File: src/rtl/rtype_ctrl_fsm.sv
// Multi-cycle R-type control sequencer: IDLE -> DECODE -> EXECUTE -> WRITEBACK, with TRAP for illegal encodings.
// Optional retired-instruction counter enabled by defining RTYPE_CTRL_PERF_CNT_EN.
module rtype_ctrl_fsm #(
    parameter int DATA_WIDTH = 32,
    parameter int CNT_WIDTH  = 32
) (
    input  logic                  clk,
    input  logic                  rst_n,
    input  logic                  instr_valid,
    output logic                  instr_ready,
    input  logic [31:0]           instr,
    output logic [6:0]            alu_control,
    output logic [4:0]            rs1_addr,
    output logic [4:0]            rs2_addr,
    input  logic [DATA_WIDTH-1:0] alu_result,
    output logic [4:0]            wb_addr,
    output logic [DATA_WIDTH-1:0] wb_data,
    output logic                  reg_we,
    output logic                  pc_en,
    output logic                  illegal_instr,
    input  logic                  trap_ack,
    output logic                  busy,
    output logic [CNT_WIDTH-1:0]  retired_count
);

    localparam logic [6:0] OPC_RTYPE = 7'b0110011;

    typedef enum logic [2:0] {
        S_IDLE,
        S_DECODE,
        S_EXECUTE,
        S_WRITEBACK,
        S_TRAP
    } state_t;

    state_t                r_state;
    logic [31:0]           r_instr;
    logic                  r_ready;
    logic                  r_busy;
    logic [6:0]            r_alu_ctrl;
    logic [4:0]            r_rs1;
    logic [4:0]            r_rs2;
    logic [4:0]            r_wb_addr;
    logic [DATA_WIDTH-1:0] r_wb_data;
    logic                  r_reg_we;
    logic                  r_pc_en;
    logic                  r_illegal;

    logic [6:0]            w_alu_code;
    logic                  w_legal;

    // Code 0 doubles as the "illegal" marker, so legality falls out of the decode.
    always_comb begin
        w_alu_code = 7'd0;
        if (r_instr[6:0] == OPC_RTYPE) begin
            case ({r_instr[31:25], r_instr[14:12]})
                {7'b0000000, 3'b000}: w_alu_code = 7'd1;
                {7'b0100000, 3'b000}: w_alu_code = 7'd2;
                {7'b0000000, 3'b001}: w_alu_code = 7'd3;
                {7'b0000000, 3'b010}: w_alu_code = 7'd4;
                {7'b0000000, 3'b011}: w_alu_code = 7'd5;
                {7'b0000000, 3'b100}: w_alu_code = 7'd6;
                {7'b0000000, 3'b101}: w_alu_code = 7'd7;
                {7'b0100000, 3'b101}: w_alu_code = 7'd8;
                {7'b0000000, 3'b110}: w_alu_code = 7'd9;
                {7'b0000000, 3'b111}: w_alu_code = 7'd10;
                default:              w_alu_code = 7'd0;
            endcase
        end
    end
    assign w_legal = (w_alu_code != 7'd0);

    always_ff @(posedge clk or negedge rst_n) begin
        if (!rst_n) begin
            r_state    <= S_IDLE;
            r_instr    <= '0;
            r_ready    <= 1'b1;
            r_busy     <= 1'b0;
            r_alu_ctrl <= '0;
            r_rs1      <= '0;
            r_rs2      <= '0;
            r_wb_addr  <= '0;
            r_wb_data  <= '0;
            r_reg_we   <= 1'b0;
            r_pc_en    <= 1'b0;
            r_illegal  <= 1'b0;
        end else begin
            // NOTE: pulses default low here and are raised only on entry to WRITEBACK.
            r_reg_we <= 1'b0;
            r_pc_en  <= 1'b0;
            case (r_state)
                S_IDLE: begin
                    if (instr_valid && r_ready) begin
                        r_instr <= instr;
                        r_ready <= 1'b0;
                        r_busy  <= 1'b1;
                        r_state <= S_DECODE;
                    end
                end
                S_DECODE: begin
                    r_rs1      <= r_instr[19:15];
                    r_rs2      <= r_instr[24:20];
                    r_wb_addr  <= r_instr[11:7];
                    r_alu_ctrl <= w_alu_code;
                    if (w_legal) begin
                        r_state <= S_EXECUTE;
                    end else begin
                        r_illegal <= 1'b1;
                        r_state   <= S_TRAP;
                    end
                end
                S_EXECUTE: begin
                    r_wb_data <= alu_result;
                    r_pc_en   <= 1'b1;
                    r_reg_we  <= (r_wb_addr != 5'd0);
                    r_state   <= S_WRITEBACK;
                end
                S_WRITEBACK: begin
                    r_ready <= 1'b1;
                    r_busy  <= 1'b0;
                    r_state <= S_IDLE;
                end
                S_TRAP: begin
                    if (trap_ack) begin
                        r_illegal <= 1'b0;
                        r_ready   <= 1'b1;
                        r_busy    <= 1'b0;
                        r_state   <= S_IDLE;
                    end
                end
                default: begin
                    r_ready <= 1'b1;
                    r_busy  <= 1'b0;
                    r_state <= S_IDLE;
                end
            endcase
        end
    end

`ifdef RTYPE_CTRL_PERF_CNT_EN
    logic [CNT_WIDTH-1:0] r_retired;

    always_ff @(posedge clk or negedge rst_n) begin
        if (!rst_n) begin
            r_retired <= '0;
        end else if (r_state == S_WRITEBACK) begin
            r_retired <= r_retired + CNT_WIDTH'(1);
        end
    end
    assign retired_count = r_retired;
`else
    assign retired_count = '0;
`endif

    assign instr_ready   = r_ready;
    assign busy          = r_busy;
    assign alu_control   = r_alu_ctrl;
    assign rs1_addr      = r_rs1;
    assign rs2_addr      = r_rs2;
    assign wb_addr       = r_wb_addr;
    assign wb_data       = r_wb_data;
    assign reg_we        = r_reg_we;
    assign pc_en         = r_pc_en;
    assign illegal_instr = r_illegal;

endmodule
File: config.mk
export PLATFORM = asap7
export DESIGN_NAME = rtype_ctrl_fsm
export DESIGN_NICKNAME = d
export VERILOG_FILES = /design/src/rtl/rtype_ctrl_fsm.sv
export SDC_FILE = /design/constraint.sdc
export NUM_CORES = 1
export LEC_CHECK = 0
export BUFFER_PORTS_ARGS = -buffer_cell BUFx2_ASAP7_75t_R
export CORE_UTILIZATION = 45
export CORNER = BC
export DETAILED_ROUTE_END_ITERATION = 8
export HOLD_SLACK_MARGIN = 10.0
export PLACE_DENSITY_LB_ADDON = 0.3
export RECOVER_POWER = 25
export SYNTH_ARGS = -nofsm -noshare
export SYNTH_HDL_FRONTEND = slang
export SYNTH_SLANG_ARGS = --single-unit
File: constraint.sdc
# times in ps, capacitances in fF
create_clock -name clk -period 200 [get_ports clk]
set_input_delay 20 -clock clk [delete_from_list [all_inputs] [get_ports clk]]
set_output_delay 20 -clock clk [all_outputs]
set_load 2 [all_outputs]
### Word-level counts from Yosys, hierarchy flattened

Cells that the tools add are included.

* word-level logic and storage cells: 56
* output and inout port bits: 91
* bits in registers: 94

* muxes and demuxes: 16
* reduce and logical (&&, ||, !) cells: 11
* bitwise logic cells: 1
* eq/ne operators: 16

Operators by type and width (number)
* == test 10 x 3 -> 1 bit, second input constant: 4
* case mux 4 bit (10 select lines): 1
* == test 10 x 2 -> 1 bit, second input constant: 2
* == test 10 x 9 -> 1 bit, second input constant: 2
* case mux 3 bit (4 select lines): 1
* == test 10 x 1 -> 1 bit, second input constant: 1
* zero test 10 bit: 1
* 2-to-1 mux 3 bit: 3
* == test 7 x 6 -> 1 bit, second input constant: 1
* 2-to-1 mux 1 bit: 7
* 2-to-1 mux 7 bit: 1
* nonzero test 7 bit: 1
* != test 2 bit, second input constant: 3
* case mux 1 bit (3 select lines): 2
* AND reduction 3 bit: 2
* nonzero test 5 bit: 1
* AND reduction 2 bit: 2
* == test 3 x 1 -> 1 bit, second input constant: 1
* == test 3 x 2 -> 1 bit, second input constant: 1
* == test 3 bit, second input constant: 1
* zero test 3 bit: 1
* case mux 1 bit (2 select lines): 1
* nonzero test 2 bit: 1
* OR reduction 2 bit: 1
* 2 further kinds: 2

### Logic depth before layout (Yosys ltp)

Gate-level depths: netlist of the first run.

* depth after elaboration: 6
* mapped depth: 7

### Worst setup path before layout of the first run

No wires, ideal clock.

* path kind: register to register
* from: reg r_ready, in the netlist instr_ready
* to: reg r_instr[20]
* clock period less this slack: 167.2 ps
* stages on the path, launching flop included: 7
* path slack: 32.8 ps
* library setup time: 14.6 ps
* path buffers: 2
* data required time: 185.4 ps
* data arrival time: 152.6 ps
* cell sequence: DFFASRHQNx1 -> INVx3 -> AND3x1 -> BUFx6f -> AND2x4 -> BUFx3 -> AO21x2

* longest elaborated chain between the ends: 2

RTL lines
* start: declaration: RTL line 38 `logic r_ready;`
* start signal: assignment: RTL line 77 `r_ready <= 1'b1;`
* start signal: assignment: RTL line 95 `r_ready <= 1'b0;`
* start signal: assignment: RTL line 119 `r_ready <= 1'b1;`
* logical AND 1 bit: RTL line 93 `if (instr_valid && r_ready) begin`
* AND reduction 2 bit (no source line)
* end signal: assignment: RTL line 94 `r_instr <= instr;`
* end: declaration: RTL line 37 `logic [31:0] r_instr;`

Every way passes these cells.
A chain may end at the register's enable or synchronous reset.

### Worst setup path in the final report of the first run

* from: reg r_state[0]
* to: reg r_instr[29]

* longest elaborated chain between the ends: 2

RTL lines
* start: declaration: RTL line 36 `state_t r_state;`
* start signal: assignment: RTL line 75 `r_state <= S_IDLE;`
* start signal: assignment: RTL line 97 `r_state <= S_DECODE;`
* start signal: assignment: RTL line 106 `r_state <= S_EXECUTE;`
* zero test 3 bit: RTL line 91 `case (r_state)`
* AND reduction 2 bit (no source line)

Every way passes these cells.

==> summary.log, run 1 <==
qor: power_and_ir_drop.finalPower 0.00259 W
qor: power_and_ir_drop.ir_worst_vdd 9350 uV
qor: die.dieWidth 13.7 um
qor: critical_path.timing.reg2reg.worst_path_depth 6
qor: timing.slew_headroom 0.587
qor: grt.gr-total-overflow 0
qor: critical_path.total_number_of_cells_along_the_worst_setup_path 6
qor: critical_path.slowest_delay 56 ps
qor: detailed_routing.route.detailed.vias_per_inst 5.51
qor: layout.final_net_count 861
qor: timing.report.final.setup_viol 0
qor: timing.rsz0062_at_grt no
qor: die.dieArea 186 um2
qor: timing.worst_clock_skew 3.54 ps
qor: hold_path.class_of_the_tightest_hold_or_removal_check in2async
qor: die.design.portCount 159
qor: timing.min_period_over_period 0.971
qor: timing.hold_slack 11.9 ps
qor: synth.syn-mean-instance-area 0.147 um2
qor: place.pre_cts_ws 26.9 ps
qor: place.hpwlAfterDp 887 um
qor: clock_network.tritoncts done
qor: clock_network.cts_sinks 91
qor: detailed_routing.detail-route-antenna-nets 0
qor: critical_path.timing.reg2reg.setup_slack 6 ps
qor: synth.post_synthesis_cell_area 61.1 um2
qor: layout.layout-drive-gt1-share 0.494
qor: critical_path.timing.critical_path.arrival 229 ps
qor: die.core 132 um2
qor: timing.fin_crit 194 ps
qor: critical_path.crit_type reg2reg
qor: place.io_buffer_count 123
qor: place.globalplace.congestion 0.560
qor: run.cap_violations 0
qor: timing.final_critical_path_setup_slack 5.78 ps
qor: outcome.outcome finished clean
qor: clock_network.clockRootBuffer BUFx4_ASAP7_75t_R
qor: critical_path.largest_delay_share_family_worst_path simple AND/OR/NAND/NOR gates
qor: synth.synth_warnings 1
qor: die.floorplan.rows 42
qor: timing.timing.setup.tns 0 ps
qor: detailed_routing.avgRoutedWirePerCell 1.51 um
qor: critical_path.worstReg2RegEnd r_instr[29]
qor: synth.yosys.cell_types.count 30
qor: critical_path.reg2reg_from r_state[0]
qor: clock_network.cts_made_buffers 9
qor: timing.max_clock_freq 5.15 GHz
qor: layout.total_inserted_antenna_cells 0
qor: critical_path.startpoint_type register
qor: detailed_routing.drc 0
qor: critical_path.timing.critical_path.slowest_stage_cell DFFASRHQNx1_ASAP7_75t_R
qor: detailed_routing.detailedRoute.firstIterationViolations 94
qor: critical_path.worstSetupEndpoint r_instr[29]
qor: die.die_h 13.7 um
qor: clock_network.cts_post_setup_buffers_inserted 0
qor: die.starting_density_of_the_core 0.464
qor: detailed_routing.num_vias 4864
qor: critical_path.crit_chain AND2x2 -> AND2x4 -> BUFx3 -> NOR2x1 -> AO21x1 -> BUFx2
qor: grt.grt_pass1_vias 4677
qor: grt.grt_first_pass_wirelength 2100 um
qor: layout.syn2layout_area_growth 44.4%
qor: synth.post_synth_inst_count 416
qor: power_and_ir_drop.power_per_cell_area 29300 nW/um2
qor: timing.final_slew_viol_count 0
qor: clock_network.worst_skew_pair.late_latency 48 ps
qor: critical_path.endpoint_kind register
qor: detailed_routing.route.final.wire_length 1330 um
qor: critical_path.setup.worst_path.start r_state[0]
qor: critical_path.crit_required 235 ps
qor: critical_path.critical_path_buf_inv_count 2
qor: synth.ys_seq_elements 91
qor: grt.grt_util_all_layers 0.0884
qor: clock_network.clock_tree.buffer_depth 2
qor: grt.grt_max_degree 39
qor: clock_network.clk_pin_slew 20 ps
qor: clock_network.htree_num_levels 3
qor: timing.hold_viol 0
qor: power_and_ir_drop.power_leakage 43.0 nW
qor: detailed_routing.dr.pass1.iters 4
qor: critical_path.crit_path_max_fanout 15
qor: timing.tightest_slew 132 ps
qor: synth.synth-seq-area-share 0.564
-- stage by stage --
| step | instances | cell area (um2) | util |
|---|---|---|---|
| global placement | 704 | 74.6 | 0.567 |
| finish | 882 | 88.3 | 0.670 |
| CTS | 866 | 87.2 | 0.662 |
| floorplan | 540 | 66.5 | - |
| detailed placement | 704 | 74.6 | 0.567 |
| global route | 882 | 88.3 | 0.670 |
-- cell usage after synthesis --
cell type / instances / share of area
NOR2x1_ASAP7_75t_R: 26 / 0.037
XNOR2x2_ASAP7_75t_R: 1 / 0.0026
AO21x2_ASAP7_75t_R: 23 / 0.038
AND2x4_ASAP7_75t_R: 1 / 0.0024
INVx1_ASAP7_75t_R: 64 / 0.046
BUFx6f_ASAP7_75t_R: 2 / 0.0048
AOI21x1_ASAP7_75t_R: 3 / 0.0057
OR3x1_ASAP7_75t_R: 4 / 0.0057
AND2x2_ASAP7_75t_R: 35 / 0.050
BUFx2_ASAP7_75t_R: 45 / 0.054
OAI21x1_ASAP7_75t_R: 1 / 0.0019
AO21x1_ASAP7_75t_R: 48 / 0.069
AO32x1_ASAP7_75t_R: 2 / 0.0038
INVx2_ASAP7_75t_R: 1 / 0.00095
OR4x1_ASAP7_75t_R: 1 / 0.0017
INVx3_ASAP7_75t_R: 1 / 0.0012
TIEHIx1_ASAP7_75t_R: 1 / 0.00072
AOI211x1_ASAP7_75t_R: 1 / 0.0029
NAND2x1_ASAP7_75t_R: 19 / 0.027
AND4x1_ASAP7_75t_R: 4 / 0.0067
BUFx12f_ASAP7_75t_R: 2 / 0.0086
TIELOx1_ASAP7_75t_R: 1 / 0.00072
OA21x2_ASAP7_75t_R: 18 / 0.030
XOR2x2_ASAP7_75t_R: 2 / 0.0052
MAJx2_ASAP7_75t_R: 1 / 0.0021
OR2x2_ASAP7_75t_R: 1 / 0.0014
AND3x1_ASAP7_75t_R: 12 / 0.017
AND5x1_ASAP7_75t_R: 2 / 0.0038
BUFx3_ASAP7_75t_R: 3 / 0.0043
DFFASRHQNx1_ASAP7_75t_R: 91 / 0.56
-- power by group --
group / internal (W) / switching (W) / total, W
clock: 0.000211 / 0.000238 / 0.000449
sequential: 0.000843 / 0.000147 / 0.000989
combinational: 0.000635 / 0.000514 / 0.00115
total: 0.00169 / 0.000899 / 0.00259
-- kinds of logic after synthesis --
kind of cell	count (synthesis)	synth area share
other cells	2	0.00143
buf+inv	118	0.119
xor+xnor	3	0.00787
fa+ha+maj	1	0.00215
simple gates	105	0.153
compound gates	96	0.151
flops	91	0.564
-- worst min path at each step --
stage | start | end | depth (start not counted)
5_1_grt | rst_n | instr_ready | 5
3_5_place_dp | instr[28] | r_instr[28] | 2
3_3_place_gp | instr[29] | r_instr[29] | 2
2_1_floorplan | rst_n | instr_ready | 0
6_report | rst_n | instr_ready | 5
4_1_cts | alu_result[19] | wb_data[19] | 3
-- what timing repair did --
action	CTS	global route
resized for setup	0	0
hold buffers	146	16
setup endpoints to repair	0	0
endpoints found under the hold margin	97	8
-- flip-flops by register name, summed over array words and instances (netlist names) --
register and cells:
busy 1, rs2_addr 5, illegal_instr 1, wb_data 32, pc_en 1, rs1_addr 5
r_state 3, reg_we 1, r_instr 32, instr_ready 1, wb_addr 5, alu_control 4
-- layer usage --
layer / GRT usage / up-vias / wire [um]
M1: - / 1893 / -
M5: 0.0416 / 0 / 83
M6: 0 / 0 / 0
M2: 0.187 / 2556 / 464
M4: 0.0324 / 84 / 150
M3: 0.175 / 331 / 634
M7: 0 / - / 0
-- cell usage in the layout (no fill, tap or decap), types with 2 or more instances in the layout --
cell,synthesis,layout
DFFASRHQNx1_ASAP7_75t_R,91,91
AO32x1_ASAP7_75t_R,2,2
AND5x1_ASAP7_75t_R,2,2
TIELOx1_ASAP7_75t_R,1,35
INVx4_ASAP7_75t_R,0,3
BUFx6f_ASAP7_75t_R,2,3
AND4x1_ASAP7_75t_R,4,4
XOR2x2_ASAP7_75t_R,2,2
NOR2x1_ASAP7_75t_R,26,26
AO21x1_ASAP7_75t_R,48,48
BUFx2_ASAP7_75t_R,45,287
AND3x1_ASAP7_75t_R,12,12
INVx1_ASAP7_75t_R,64,64
BUFx12_ASAP7_75t_R,0,2
BUFx4_ASAP7_75t_R,0,9
OR3x1_ASAP7_75t_R,4,4
AOI21x1_ASAP7_75t_R,3,3
AO21x2_ASAP7_75t_R,23,23
NAND2x1_ASAP7_75t_R,19,19
AND2x2_ASAP7_75t_R,35,35
BUFx3_ASAP7_75t_R,3,4
OA21x2_ASAP7_75t_R,18,18
TIEHIx1_ASAP7_75t_R,1,91
-- final cells by class --
class	instances	area [um2]
timing repair buffer	294	21.7
clock buffer	12	1.56
clock inverter	4	0.365
tap	84	2.45
sequential	91	34.5
multi-input combinational	205	19.2
fill	656	43.4
tie	126	5.51
inverter	66	2.93
-- worst register-to-register path, stage by stage (launching register included) --
cell	delay [ps]
DFFASRHQNx1_ASAP7_75t_R	56
AND2x2_ASAP7_75t_R	32
AND2x4_ASAP7_75t_R	24
BUFx3_ASAP7_75t_R	28
NOR2x1_ASAP7_75t_R	14
AO21x1_ASAP7_75t_R	14
BUFx2_ASAP7_75t_R	13
Power figures use the tool's default switching activity.
==> inputs of run 2 (changes only) <==
--- a/config.mk
+++ b/config.mk
@@ -10,8 +10,10 @@
 export CORNER = BC
 export DETAILED_ROUTE_END_ITERATION = 8
 export HOLD_SLACK_MARGIN = 10.0
+export MAX_ROUTING_LAYER = M5
 export PLACE_DENSITY_LB_ADDON = 0.3
 export RECOVER_POWER = 25
+export SLEW_MARGIN = 20
 export SYNTH_ARGS = -nofsm -noshare
 export SYNTH_HDL_FRONTEND = slang
 export SYNTH_SLANG_ARGS = --single-unit
==> summary.log, run 2 (same netlist as run 1, synthesis figures left out) <==
qor: outcome.outcome finished clean
qor: clock_network.postCtsResizedCells 0
qor: critical_path.timing.critical_path.slowest_stage_cell DFFASRHQNx1_ASAP7_75t_R
qor: hold_path.class_of_the_tightest_hold_or_removal_check in2async
qor: place.postPlaceCellArea 74.7 um2
qor: clock_network.clock_tree.buffer_depth 2
qor: timing.max_clock_freq 5.24 GHz
qor: layout.syn2layout_area_growth 44.7%
qor: detailed_routing.detail-route-antenna-nets 0
qor: run.cap_violations 0
qor: place.io_buffer_count 123
qor: critical_path.endpoint_kind register
qor: critical_path.crit_path_max_fanout 15
qor: clock_network.clockRootBuffer BUFx4_ASAP7_75t_R
qor: place.pre_cts_ws 27.7 ps
qor: layout.layout.cells.most_common BUFx2_ASAP7_75t_R
qor: detailed_routing.route.detailed.vias_per_inst 5.43
qor: power_and_ir_drop.finalPower 0.00260 W
qor: critical_path.timing.critical_path.arrival 225 ps
qor: layout.final_design_area_no_fill 88.4 um2
qor: layout.total_inserted_antenna_cells 0
qor: die.dieArea 186 um2
qor: critical_path.crit_required 234 ps
qor: grt.gr-total-overflow 0
qor: detailed_routing.m4_length 133 um
qor: clock_network.worst_skew_pair.late_latency 48 ps
qor: grt.grt_pass1_vias 4648
qor: grt.grt_util_all_layers 0.111
qor: timing.hold_viol 0
qor: power_and_ir_drop.power_leakage 43.2 nW
qor: layout.final_net_count 861
qor: timing.worst_clock_skew 3.18 ps
qor: critical_path.crit_chain AND2x2 -> AND2x4 -> BUFx6f -> NOR2x1 -> AO21x2 -> BUFx2
qor: layout.mostFrequentLayoutCells BUFx2_ASAP7_75t_R (287), DFFASRHQNx1_ASAP7_75t_R (91), TIEHIx1_ASAP7_75t_R (91), INVx1_ASAP7_75t_R (64), AO21x1_ASAP7_75t_R (48)
qor: detailed_routing.route.final.wire_length 1300 um
qor: timing.rsz0062_at_grt no
qor: power_and_ir_drop.power_per_cell_area 29400 nW/um2
qor: timing.timing.setup.tns 0 ps
qor: die.core 132 um2
qor: timing.report.final.setup_viol 0
qor: clock_network.cts_sinks 91
qor: clock_network.tritoncts done
qor: timing.final_critical_path_setup_slack 9.16 ps
qor: detailed_routing.routed_wl_m3 607 um
qor: detailed_routing.num_vias 4786
qor: clock_network.clk_pin_slew 20 ps
qor: critical_path.slowest_delay 56 ps
qor: critical_path.crit_type reg2reg
qor: detailed_routing.drc 0
qor: die.floorplan.rows 42
qor: timing.slew_headroom 0.612
qor: timing.tightest_slew 124 ps
qor: place.globalplace.congestion 0.612
qor: detailed_routing.detailedRoute.firstIterationViolations 63
qor: layout.layout-drive-gt1-share 0.494
qor: die.design.portCount 159
qor: clock_network.cts_made_buffers 9
qor: timing.final_slew_viol_count 0
qor: layout.instances_no_fill 882
qor: power_and_ir_drop.ir_worst_vdd 9630 uV
qor: grt.grt_max_degree 39
qor: die.dieWidth 13.7 um
qor: place.dp_cells 704
qor: detailed_routing.dr.pass1.iters 4
qor: critical_path.critical_path_buf_inv_count 2
qor: timing.min_period_over_period 0.954
qor: detailed_routing.avgRoutedWirePerCell 1.47 um
qor: critical_path.startpoint_type register
qor: timing.fin_crit 191 ps
qor: grt.grt_first_pass_wirelength 2030 um
qor: place.hpwlAfterDp 883 um
qor: die.die_h 13.7 um
qor: clock_network.htree_num_levels 3
qor: detailed_routing.wirelength_m2 483 um
qor: die.starting_density_of_the_core 0.464
qor: critical_path.largest_delay_share_family_worst_path simple AND/OR/NAND/NOR gates
## run 2: cell count changes in the layout (fill, tap and decap cells not counted)
cell                change
BUFx12_ASAP7_75t_R      +1
INVx3_ASAP7_75t_R       +2
BUFx6f_ASAP7_75t_R      +2
INVx4_ASAP7_75t_R       -2
BUFx8_ASAP7_75t_R       -1
BUFx3_ASAP7_75t_R       -2
## run 2: through the flow
| stage | util | hold slack (ps) |
|---|---|---|
| after floorplan | - | -5.79 |
| after global placement | 0.568 | 34.9 |
| after detailed placement | 0.568 | 35.3 |
| after CTS | 0.663 | -5.62 |
| after global routing | 0.672 | 11.6 |
| final | 0.672 | 13.4 |
## run 2: cell type report
class                           instances  area, um2
Clock buffer                           12       1.62
Clock inverter                          4      0.335
Fill cell                             642       43.2
Inverter                               66       2.93
Multi-Input combinational cell        205       19.2
Sequential cell                        91       34.5
Tap cell                               84       2.45
Tie cell                              126       5.51
Timing Repair Buffer                  294       21.8
## run 2: worst paths after layout
path / startpoint / end / slack (ps) / depth (start not counted)
setup / recovery: r_state[0] / r_instr[26] / 9 / 6
hold / removal: rst_n / instr_ready / 13 / 5
setup reg to reg: r_state[0] / r_instr[26] / 9 / 6
hold reg to reg: illegal_instr / illegal_instr / 43 / 1
max in group asynchronous: rst_n / rs1_addr[3] / 127 / 5
min in group clk: instr[5] / r_instr[5] / 16 / 5
## run 2: timing repair
action / 4_1_cts / 5_1_grt
hold endpoints to repair: 97 / 8
setup endpoints to repair: 0 / 0
hold buffers: 146 / 16
setup buffers: 0 / 0
## run 2: where the power goes
| part | internal (W) | leakage, nW | switching, W |
|---|---|---|---|
| combinational | 0.000640 | 31.6 | 0.000509 |
| clock | 0.000221 | 1.61 | 0.000233 |
| sequential | 0.000843 | 9.96 | 0.000150 |
| total | 0.00170 | 43.2 | 0.000892 |
## run 2: per-layer routing
layer  GRT usage  vias to the layer above  share of wire
M1             -                     1893              -
M5        0.0379                        0          0.058
M7             -                        -              0
M3         0.173                      311           0.47
M6             -                        0              0
M4        0.0260                       83           0.10
M2         0.180                     2499           0.37
## run 2: worst reg2reg max path, stage by stage (launching register included)
cell and delay (ps):
DFFASRHQNx1_ASAP7_75t_R 56, AND2x2_ASAP7_75t_R 32, AND2x4_ASAP7_75t_R 28, BUFx6f_ASAP7_75t_R 24
NOR2x1_ASAP7_75t_R 13, AO21x2_ASAP7_75t_R 13, BUFx2_ASAP7_75t_R 12
==> inputs of run 3 (changes only) <==
--- a/config.mk
+++ b/config.mk
@@ -13,6 +13,7 @@
 export MAX_ROUTING_LAYER = M5
 export PLACE_DENSITY_LB_ADDON = 0.3
 export RECOVER_POWER = 25
+export REMOVE_ABC_BUFFERS = 1
 export SLEW_MARGIN = 20
 export SYNTH_ARGS = -nofsm -noshare
 export SYNTH_HDL_FRONTEND = slang
==> summary.log, run 3 (same netlist as run 1, synthesis figures left out) <==
qor: outcome.outcome finished clean
qor: detailed_routing.routed_wl_m3 620 um
qor: grt.gr-total-overflow 0
qor: clock_network.htree_num_levels 3
qor: layout.total_inserted_antenna_cells 0
qor: layout.layout.cells.most_common BUFx2_ASAP7_75t_R
qor: place.hpwlAfterDp 936 um
qor: layout.syn2layout_area_growth 44.4%
qor: detailed_routing.avgRoutedWirePerCell 1.54 um
qor: timing.max_clock_freq 5.16 GHz
qor: timing.hold_viol 0
qor: timing.slew_headroom 0.540
qor: layout.layout-drive-gt1-share 0.493
qor: critical_path.slowest_delay 55 ps
qor: timing.fin_crit 194 ps
qor: grt.grt_first_pass_wirelength 2140 um
qor: grt.grt_util_all_layers 0.118
qor: clock_network.tritoncts done
qor: die.design.portCount 159
qor: critical_path.timing.reg2reg.setup_slack 6 ps
qor: clock_network.clk_pin_slew 19 ps
qor: detailed_routing.drc 0
qor: die.die_h 13.7 um
qor: detailed_routing.route.detailed.vias_per_inst 5.60
qor: clock_network.cts_made_buffers 9
qor: die.dieWidth 13.7 um
qor: timing.tightest_slew 147 ps
qor: timing.min_period_over_period 0.970
qor: power_and_ir_drop.power_leakage 43.1 nW
qor: layout.layout.area.seq 34.5 um2
qor: die.floorplan.rows 42
qor: hold_path.class_of_the_tightest_hold_or_removal_check in2reg
qor: detailed_routing.dr.pass1.iters 4
qor: die.dieArea 186 um2
qor: clock_network.cts_post_setup_buffers_inserted 0
qor: clock_network.worst_skew_pair.late_latency 48 ps
qor: clock_network.cts_sinks 91
qor: timing.report.final.setup_viol 0
qor: grt.grt_pass1_vias 4798
qor: power_and_ir_drop.power_per_cell_area 29400 nW/um2
qor: timing.final_slew_viol_count 0
qor: clock_network.clock_tree.buffer_depth 2
qor: critical_path.crit_path_max_fanout 17
qor: critical_path.endpoint_kind register
qor: place.globalplace.congestion 0.589
qor: layout.final_net_count 860
qor: layout.instances_no_fill 881
qor: power_and_ir_drop.ir_worst_vdd 9510 uV
qor: layout.mostFrequentLayoutCells BUFx2_ASAP7_75t_R (286), DFFASRHQNx1_ASAP7_75t_R (91), TIEHIx1_ASAP7_75t_R (91), INVx1_ASAP7_75t_R (64), AO21x1_ASAP7_75t_R (48)
qor: grt.grt_max_degree 40
qor: critical_path.timing.critical_path.arrival 230 ps
qor: critical_path.timing.critical_path.slowest_stage_cell DFFASRHQNx1_ASAP7_75t_R
qor: timing.worst_clock_skew 2.62 ps
qor: detailed_routing.num_vias 4936
qor: run.cap_violations 0
qor: layout.num-fill-cells 651
qor: critical_path.crit_type reg2reg
qor: layout.multi_input_comb_area 19.2 um2
qor: detailed_routing.m4_length 183 um
qor: detailed_routing.detailedRoute.firstIterationViolations 77
qor: detailed_routing.wirelength_m2 503 um
qor: clock_network.clockRootBuffer BUFx4_ASAP7_75t_R
qor: place.dp_cells 706
qor: power_and_ir_drop.finalPower 0.00260 W
qor: place.io_buffer_count 123
qor: critical_path.crit_required 236 ps
qor: timing.rsz0062_at_grt no
qor: critical_path.crit_chain AND2x2 -> AND2x4 -> BUFx3 -> NOR2x1 -> AO21x2 -> BUFx2
qor: detailed_routing.route.final.wire_length 1360 um
qor: detailed_routing.detail-route-antenna-nets 0
qor: die.core 132 um2
qor: critical_path.startpoint_type register
qor: die.starting_density_of_the_core 0.464
-- run 3: cell count changes in the layout (fill, tap and decap cells not counted) --
cell,previous run,this run
BUFx3_ASAP7_75t_R,2,5
BUFx6f_ASAP7_75t_R,5,3
BUFx8_ASAP7_75t_R,0,2
INVx3_ASAP7_75t_R,3,1
BUFx12_ASAP7_75t_R,3,2
BUFx2_ASAP7_75t_R,287,286
INVx4_ASAP7_75t_R,1,2
INVx5_ASAP7_75t_R,1,0
-- run 3: final cells by class --
class,count,area share
Clock buffer,14,0.0205
Clock inverter,2,0.00198
Inverter,66,0.0332
Multi-Input combinational cell,205,0.218
Sequential cell,91,0.391
Tap cell,84,0.0278
Tie cell,126,0.0624
Timing Repair Buffer,293,0.245
-- run 3: power breakdown --
| part | switching, W | internal [W] | total (W) |
|---|---|---|---|
| Clock | 0.000229 | 0.000232 | 0.000461 |
| Combinational | 0.000513 | 0.000634 | 0.00115 |
| Sequential | 0.000148 | 0.000843 | 0.000991 |
-- run 3: path summary, 6_finish.rpt --
| check | startpoint | end | cells past startpoint |
|---|---|---|---|
| max | r_state[0] | r_instr[2] | 6 |
| min | instr[30] | r_instr[30] | 5 |
| max reg2reg | r_state[0] | r_instr[2] | 6 |
| min reg2reg | illegal_instr | illegal_instr | 1 |
| max in group asynchronous | rst_n | wb_data[10] | 4 |
| min in group asynchronous | rst_n | r_state[2] | 4 |
-- run 3: metrics by stage --
step / instance area, um2 / worst slack (ps) / setup TNS [ps] / utilization / hold WS (ps)
floorplan: 62.2 / -27.3 / -362 / - / -5.79
global route: 88.3 / 0.162 / 0 / 0.670 / 13.0
CTS: 87.3 / 9.57 / 0 / 0.663 / -5.98
detailed placement: 74.8 / 23.1 / 0 / 0.568 / 32.8
global placement: 74.8 / 24.3 / 0 / 0.568 / 32.3
finish: 88.3 / 6.05 / 0 / 0.670 / 14.5
-- run 3: layer usage --
layer / up-vias / part of all wire / global-route usage
M1: 1891 / - / -
M2: 2634 / 0.37 / 0.204
M3: 349 / 0.46 / 0.174
M4: 62 / 0.13 / 0.0365
M5: 0 / 0.038 / 0.0329
M6: 0 / 0 / -
M7: - / 0 / -
-- run 3: worst max-delay path: cells and delay by family, from the launching register on --
kind / cells / cell delay, ps
compound gates: 1 / 13
flops: 1 / 55
buf+inv: 2 / 38
simple gates: 3 / 70
-- run 3: repair_timing --
| item | CTS | global route |
|---|---|---|
| endpoints found under the hold margin | 87 | 7 |
| hold buffers | 145 | 14 |
| resized for setup | 0 | 0 |
